==> src/rtl/mem_bus_arbiter.sv <==
// Single-port memory bus arbiter shared by the 6502 fetcher, execute stage and OAM DMA.
// Combinational grant/mux each cycle; registered read-return routing, DMA lock FSM and fetch starvation counter.
module mem_bus_arbiter #(
  parameter int unsigned ADDR_WIDTH   = 16,
  parameter int unsigned DATA_WIDTH   = 8,
  parameter int unsigned STARVE_LIMIT = 4
) (
  input  logic                  clk,
  input  logic                  reset_n,
  input  logic                  f_req,
  input  logic [ADDR_WIDTH-1:0] f_addr,
  output logic                  f_gnt,
  output logic                  f_rvalid,
  input  logic                  e_req,
  input  logic                  e_we,
  input  logic [ADDR_WIDTH-1:0] e_addr,
  input  logic [DATA_WIDTH-1:0] e_wdata,
  output logic                  e_gnt,
  output logic                  e_rvalid,
  input  logic                  d_req,
  input  logic                  d_lock,
  input  logic                  d_we,
  input  logic [ADDR_WIDTH-1:0] d_addr,
  input  logic [DATA_WIDTH-1:0] d_wdata,
  output logic                  d_gnt,
  output logic                  d_rvalid,
  output logic [DATA_WIDTH-1:0] rdata,
  output logic                  cpu_halt,
  output logic                  mem_en,
  output logic                  mem_we,
  output logic [ADDR_WIDTH-1:0] mem_addr,
  output logic [DATA_WIDTH-1:0] mem_wdata,
  input  logic [DATA_WIDTH-1:0] mem_rdata
);

  typedef enum logic {UNLOCKED, LOCKED} state_t;

  state_t     state;
  logic [3:0] starve;
  logic       starved;

  assign starved = (starve == 4'(STARVE_LIMIT));
  assign rdata   = mem_rdata;

  // A starved fetcher jumps ahead of execute, but DMA always wins
  always_comb begin
    f_gnt = 1'b0;
    e_gnt = 1'b0;
    d_gnt = 1'b0;
    if (reset_n) begin
      if (state == LOCKED)     d_gnt = d_req;
      else if (d_req)          d_gnt = 1'b1;
      else if (starved && f_req) f_gnt = 1'b1;
      else if (e_req)          e_gnt = 1'b1;
      else if (f_req)          f_gnt = 1'b1;
    end
  end

  always_comb begin
    mem_en    = f_gnt | e_gnt | d_gnt;
    mem_we    = 1'b0;
    mem_addr  = '0;
    mem_wdata = '0;
    if (d_gnt) begin
      mem_we    = d_we;
      mem_addr  = d_addr;
      mem_wdata = d_wdata;
    end else if (e_gnt) begin
      mem_we    = e_we;
      mem_addr  = e_addr;
      mem_wdata = e_wdata;
    end else if (f_gnt) begin
      mem_addr  = f_addr;
    end
  end

  always_ff @(posedge clk) begin
    if (!reset_n) begin
      state    <= UNLOCKED;
      starve   <= '0;
      cpu_halt <= 1'b0;
      f_rvalid <= 1'b0;
      e_rvalid <= 1'b0;
      d_rvalid <= 1'b0;
    end else begin
      f_rvalid <= f_gnt;
      e_rvalid <= e_gnt & ~e_we;
      d_rvalid <= d_gnt & ~d_we;
      case (state)
        UNLOCKED: begin
          if (d_gnt && d_lock) begin
            state    <= LOCKED;
            cpu_halt <= 1'b1;
          end
          if (f_gnt || !f_req) starve <= '0;
          else if (!starved)   starve <= starve + 4'd1;
        end
        LOCKED: begin
          if (!d_lock) begin
            state    <= UNLOCKED;
            cpu_halt <= 1'b0;
          end
        end
        default: state <= UNLOCKED;
      endcase
    end
  end

endmodule

==> config.mk <==
export PLATFORM = ihp-sg13g2
export DESIGN_NAME = mem_bus_arbiter
export DESIGN_NICKNAME = d
export VERILOG_FILES = /design/src/rtl/mem_bus_arbiter.sv
export SDC_FILE = /design/constraint.sdc
export NUM_CORES = 1
export LEC_CHECK = 0
export BUFFER_PORTS_ARGS = -buffer_cell sg13g2_buf_2
export CAP_MARGIN = 20
export CORE_UTILIZATION = 38
export DETAILED_ROUTE_END_ITERATION = 6
export HOLD_SLACK_MARGIN = 0.12
export PLACE_DENSITY = 0.82
export SETUP_SLACK_MARGIN = 0.2
export SYNTH_ARGS = -nofsm -noshare
export SYNTH_HDL_FRONTEND = slang
export SYNTH_SLANG_ARGS = --single-unit
==> constraint.sdc <==
create_clock -name clk -period 1.1 [get_ports clk]
set_clock_uncertainty 0.1 [all_clocks]
set_input_delay 0.11 -clock clk [delete_from_list [all_inputs] [get_ports clk]]
set_output_delay 0.11 -clock clk [all_outputs]
set_load 0.01 [all_outputs]
==> run metrics, run 1 <==
outcome=finished with violations; failing checks=negative setup slack; Avg Cell Area, Syn=11.0 sq um; Global Route Usage Sum=8.74%; Worst Setup End Kind=output pin; Initial Util=41.2%; pins over their fanout limit=0; vias in the first global route=1547; Worst-Margin Slew=0.148 ns; Reg2Reg Depth=7; Peak VDD IR=2030 uV; top post-synthesis cells by count=nand3_1 (36), nand2_1 (30), nand4_1 (17), buf_1 (16), inv_1 (15); dominant cell type by area after synthesis=dfrbpq_1; layout overhead on the synthesized area=83.0%; Worst Hold Path Cells=0; sequential power share=49.5%; final std cells w/o fill=313; arrival time at the worst endpoint=1.07 ns; Tap Cells=0; cell row count=17; DRT iter0 DRCs=151; Sw Pwr=0.000230 W; RSZ-0062 raised after global routing=true; CTS sink count=9; kind of critical path=reg -> out; ys flop type=dfrbpq_1; routability cong.=0.586; clock slew at reported path FFs=0.06 ns; grt ovf=0; crit-path cells=nor2b_2, nand3_1, buf_2, buf_8, nand3_1, nand3_1, buf_2; Fillers=215; Synth Instances=167; Hold Vio Cnt, Final=0; Fin Hold WS=0.120 ns; post-route antenna net violation count=0; drt drc=0; cts bufs inserted=3; hold path start=mem_rdata[1]; FF+latch count, synth=9; Clock Power Share=13.7%; Syn. warnings=1; largest net degree at the start of global routing=9; R2R setup slack=-0.06 ns; Fmax=782 MHz; CP max stage cell=dfrbpq_2; share of layout cells above drive strength 1=48.2%; global-route wire length before repair=10.5 mm; Hold WC Path Type=in -> out; Synth area leaders=dfrbpq_1 (24%), nand3_1 (18%), nand2_1 (12%), nand4_1 (10%), buf_1 (6.3%); sw frac=24.7%; Hold Path End=rdata[1]; clock root buffer=buf_2; drt wl/cell=23.9 um; Critical Path Source Type=flop; post-synth design cell area=1830 sq um; die area=10900 sq um; most used cell, CP=nand3_1; Max Cap Viol=0; H-tree depth=1; Detailed Routing Iterations Pass 1=4; Die Span X=104 um; initial antenna violation count=0; Final #Nets=394; Logic pwr share=36.8%; drt total wl=7.48 mm; deepest clock path buffer count=2; Core ar.=4440 sq um; worst rel slew slack=94.1%; worst skew pair latency=0.16 ns; Period Utilization, post-route=116%; Reg-to-Reg Start=starve[2]; Critical Path RT=0.89 ns; ANT cells=0; Die Ht=104 um; hpwl dp=5.72 mm; CTS tree=done; Slew Viols, Final=0; post-synthesis sequential area ratio=24.1%; leakage=97.0 nW; DR vias=1687; buffers added on ports=104; Reg-to-Reg End=starve[1]; Yosys cell types=26; highest fanout seen on the critical path=3; critical path's largest stage delay=0.20 ns; Setup Viol. Count Final=32; dpl cells=289; detail-routed via count per cell=5.39; setup slack after layout=-0.178 ns; power per cell area=278 nW/um^2; top cell type's share of synthesized area=24.1%; I/O pin total=121; most frequent cell after synthesis=nand3_1; minimum clock period=1.28 ns; Cell Int Power=0.000700 W
-- cell usage in the layout (no fill, tap or decap), drive strengths merged --
master	Yosys	layout
nor2b	3	3
nand2b	2	2
dfrbpq	9	9
inv	16	17
tiehi	1	9
nand3b	1	1
dlygate4sd3	0	6
nand2	31	31
and3	2	2
nor4	1	1
a21oi	5	5
nand3	36	36
buf	20	151
a22oi	1	1
o21ai	11	11
and2	1	1
a221oi	1	1
nand4	17	17
nor3	1	1
nor2	4	4
xor2	2	2
a21o	2	2
-- cells by family after synthesis --
| family | share of synthesized area, % |
|---|---|
| AO/OA/AOI/OAI | 10.7 |
| AND/OR/NAND/NOR | 48.8 |
| buffers and inverters | 14.5 |
| XOR/XNOR | 1.59 |
| other | 0.396 |
| flip-flops | 24.1 |
-- per-layer routing --
layer,global-route usage [%],routed length (um),share of wire [%],vias up
Metal4,0.179,413,5.5,0
Metal2,24.5,4230,56,762
Metal3,11.9,2840,38,68
Metal1,-,-,-,857
Metal5,0,0,0,-
-- worst max path at each step --
| stage | from | to | slack [ns] | cells after the start |
|---|---|---|---|---|
| final | starve[2] | mem_addr[6] | -0.18 | 7 |
| after global routing | starve[2] | mem_addr[6] | -0.26 | 7 |
| after CTS | starve[2] | mem_addr[5] | -0.11 | 7 |
| after detailed placement | reset_n | mem_wdata[1] | 0.001 | 8 |
| after global placement | reset_n | mem_addr[8] | 0.004 | 7 |
| after floorplan | state | mem_wdata[0] | 0.07 | 4 |
-- power by group through the flow --
stage	Sequential, W	Combinational, W	Clock [W]
5_1_grt	0.000460	0.000370	0.000141
3_3_place_gp	0.000467	0.000286	0
4_1_cts	0.000460	0.000325	0.000128
3_5_place_dp	0.000468	0.000290	0
6_report	0.000460	0.000343	0.000127
2_1_floorplan	0.000469	0.000129	0
-- per-stage QoR --
stage	setup slack, ns	setup TNS (ns)	power, W	instance area (sq um)	utilization, %
after floorplan	0.0734	0	0.000598	1950	-
after global placement	0.00366	0	0.000754	2940	66.3
after detailed placement	0.00140	0	0.000758	2940	66.3
after CTS	-0.113	-2.68	0.000914	3260	73.4
after global routing	-0.256	-6.27	0.000972	3350	75.4
final	-0.178	-4.16	0.000930	3350	75.4
-- repair_timing --
action                     CTS  global route
gates cloned                 0             0
hold buffers                 6             0
pin swaps                   12             7
setup buffers                9             5
setup endpoints to repair   34            35
gates resized for setup     24             9
hold endpoints to repair     5             0
-- registers in the layout (all words and copies together), names as in the netlist --
register,count
starve,4
cpu_halt,1
d_rvalid,1
e_rvalid,1
f_rvalid,1
state,1
-- final cells by class --
class                           instances  area [sq um]  share of cell area [%]
Timing Repair Buffer                  154          1550                    46.3
Inverter                               16          99.8                    2.98
Sequential cell                         9           446                    13.3
Tie cell                                9          65.3                    1.95
Multi-Input combinational cell        121          1160                    34.5
Clock inverter                          1          5.44                   0.163
Clock buffer                            3          27.2                   0.813
-- critical path, delay by kind of cell, from the launching register on --
family | cells | cell delay [ns]
buf+inv | 3 | 0.32
flops | 1 | 0.20
simple gates | 4 | 0.39
(Power assumes the default switching activity.)
==> run 2, diff against run 1 <==
--- a/config.mk
+++ b/config.mk
@@ -9,8 +9,10 @@
 export CAP_MARGIN = 20
 export CORE_UTILIZATION = 38
 export DETAILED_ROUTE_END_ITERATION = 6
+export GPL_ROUTABILITY_DRIVEN = 0
 export HOLD_SLACK_MARGIN = 0.12
 export PLACE_DENSITY = 0.82
+export RECOVER_POWER = 100
 export SETUP_SLACK_MARGIN = 0.2
 export SYNTH_ARGS = -nofsm -noshare
 export SYNTH_HDL_FRONTEND = slang
==> run 2 against run 1 <==
Against the previous run: the run still ends with negative setup slack unresolved; count of clock-buffer cells in the layout unchanged; first-iteration DRC count decreased by 14%; sequential cell count unchanged; utilization decreased by 0.33 points; worst hold slack unchanged; die area unchanged; design area decreased by 0.43%; total power decreased by 0.12%; clock power about the same; critical endpoint is now mem_addr[9].
==> run metrics, run 2 (synthesis gave the netlist of run 1 again) <==
failing checks=negative setup slack; setup slack after layout=-0.204 ns (-0.0263 ns); deepest clock path buffer count=2 (unchanged); vias in the first global route=1547 (unchanged); Fillers=221 (+2.8%); clock slew at reported path FFs=0.05 ns (about the same); hpwl dp=5.72 mm (unchanged); hold path start=mem_rdata[1]; Die Span X=104 um (unchanged); I/O pin total=121 (unchanged); Hold Vio Cnt, Final=0 (unchanged); multi-input gate area in the final layout=1160 sq um (unchanged); Slew Viols, Final=0 (unchanged); Core ar.=4440 sq um (unchanged); Initial Util=41.2% (unchanged); placed inst area=2940 sq um (unchanged); Period Utilization, post-route=119% (+2.4 points); Worst-Margin Slew=0.150 ns (+0.00200 ns); Setup Viol. Count Final=32 (unchanged); post-route antenna net violation count=0 (unchanged); Reg2Reg Depth=7 (unchanged); register area=446 sq um (unchanged); Worst Hold Path Cells=0 (unchanged); H-tree depth=1 (unchanged); Critical Path RT=0.89 ns (about the same); Metal2 Wirelength=4.27 mm (+0.97%); ANT cells=0 (unchanged); worst skew pair latency=0.16 ns (about the same); detail-routed via count per cell=5.35 (-0.77%); setup TNS=-4.19 ns (-0.0318 ns); worst rel slew slack=94.0% (about the same); most frequent cells in the layout=buf_2 (115), nand3_1 (36), nand2_1 (30); power per cell area=279 nW/um^2 (+0.31%); drt total wl=7.50 mm (+0.24%); Largest Register=starve; pins over their fanout limit=0 (unchanged); Metal4 Routed Length=406 um (-1.7%); CTS sink count=9 (unchanged); minimum clock period=1.30 ns (+0.0263 ns); kind of critical path=reg -> out; Critical Path Source Type=flop; initial antenna violation count=0 (unchanged); outcome=finished with violations; max FFs per register=4 (unchanged); CTS tree=done; dpl cells=289 (unchanged); highest fanout seen on the critical path=8 (+5); Global Route Usage Sum=8.74% (unchanged); Final #Nets=394 (unchanged); grt ovf=0 (unchanged); Reg-to-Reg End=starve[1]; die area=10900 sq um (unchanged); leakage=96.4 nW (-0.62%); Design Area, Final=3330 sq um (-0.43%); cts bufs inserted=3 (unchanged); drt drc=0 (unchanged); Metal3 Routed Length=2.83 mm (-0.53%); Die Ht=104 um (unchanged); cell row count=17 (unchanged); global-route wire length before repair=10.5 mm (unchanged); Tap Cells=0 (unchanged); Worst Setup End Kind=output pin; Max Cap Viol=0 (unchanged); clock root buffer=buf_2; layout overhead on the synthesized area=82.2%; R2R setup slack=-0.05 ns (about the same); Hold Path End=rdata[1]; DR vias=1674 (-0.77%); RSZ-0062 raised after global routing=true; drt wl/cell=24.0 um (+0.24%); Fmax=767 MHz (-2.0%); buffers added on ports=104 (unchanged); Reg-to-Reg Start=starve[2]; DRT iter0 DRCs=130 (-14%); Hold WC Path Type=in -> out; Detailed Routing Iterations Pass 1=4 (unchanged); Peak VDD IR=2020 uV (-0.29%); most common cell after layout, fill and taps aside=buf_2; arrival time at the worst endpoint=1.09 ns (+0.02 ns); share of layout cells above drive strength 1=45.7% (-2.6 points); largest net degree at the start of global routing=9 (unchanged); final std cells w/o fill=313 (unchanged)
## run 2: cell type report
cell class / instances / share of cell area [%]
tie cells: 9 / 1.96
clock inverters: 1 / 0.163
clock buffers: 3 / 0.816
inverters: 16 / 2.94
flip-flops and latches: 9 / 13.4
repair buffers: 154 / 46.1
multi-input cells: 121 / 34.7
## run 2: power by group
| part | switching, W | internal, W | total, W |
|---|---|---|---|
| registers | 0.00000443 | 0.000456 | 0.000460 |
| logic | 0.000156 | 0.000185 | 0.000341 |
| clock network | 0.0000708 | 0.0000569 | 0.000128 |
## run 2: critical path, stage by stage (launching register included)
cell      delay, ns
dfrbpq_2       0.20
buf_1          0.08
inv_1          0.05
and2_2         0.14
buf_2          0.14
nand4_1        0.15
nand3_1        0.08
buf_2          0.09
## run 2: worst max path at each step
stage,start,endpoint,slack [ns]
finish,state,mem_addr[9],-0.20
global route,state,mem_addr[9],-0.26
CTS,starve[2],mem_addr[5],-0.11
detailed placement,reset_n,mem_wdata[1],0.001
global placement,reset_n,mem_addr[8],0.004
floorplan,state,mem_wdata[0],0.07
## run 2: per-layer routing
| layer | up-vias | part of all wire [%] | GRT usage [%] |
|---|---|---|---|
| Metal2 | 748 | 57 | 24.5 |
| Metal4 | 0 | 5.4 | 0.179 |
| Metal5 | - | 0 | 0 |
| Metal3 | 69 | 38 | 11.9 |
| Metal1 | 857 | - | - |
## run 2: timing repair
action	4_1_cts	5_1_grt
gates resized for setup	24	9
hold endpoints to repair	5	0
endpoints found under the setup margin	34	35
hold buffers	6	0
pin swaps	12	7
setup buffers	9	5
## run 2: through the flow
step,hold slack (ns),utilization (%),setup slack (ns),power (W)
4_1_cts,0.120,73.4,-0.113,0.000914
3_5_place_dp,0.120,66.3,0.00140,0.000758
6_report,0.120,75.1,-0.204,0.000929
3_3_place_gp,0.120,66.3,0.00366,0.000754
2_1_floorplan,0.0647,-,0.0734,0.000598
5_1_grt,0.120,75.1,-0.260,0.000969
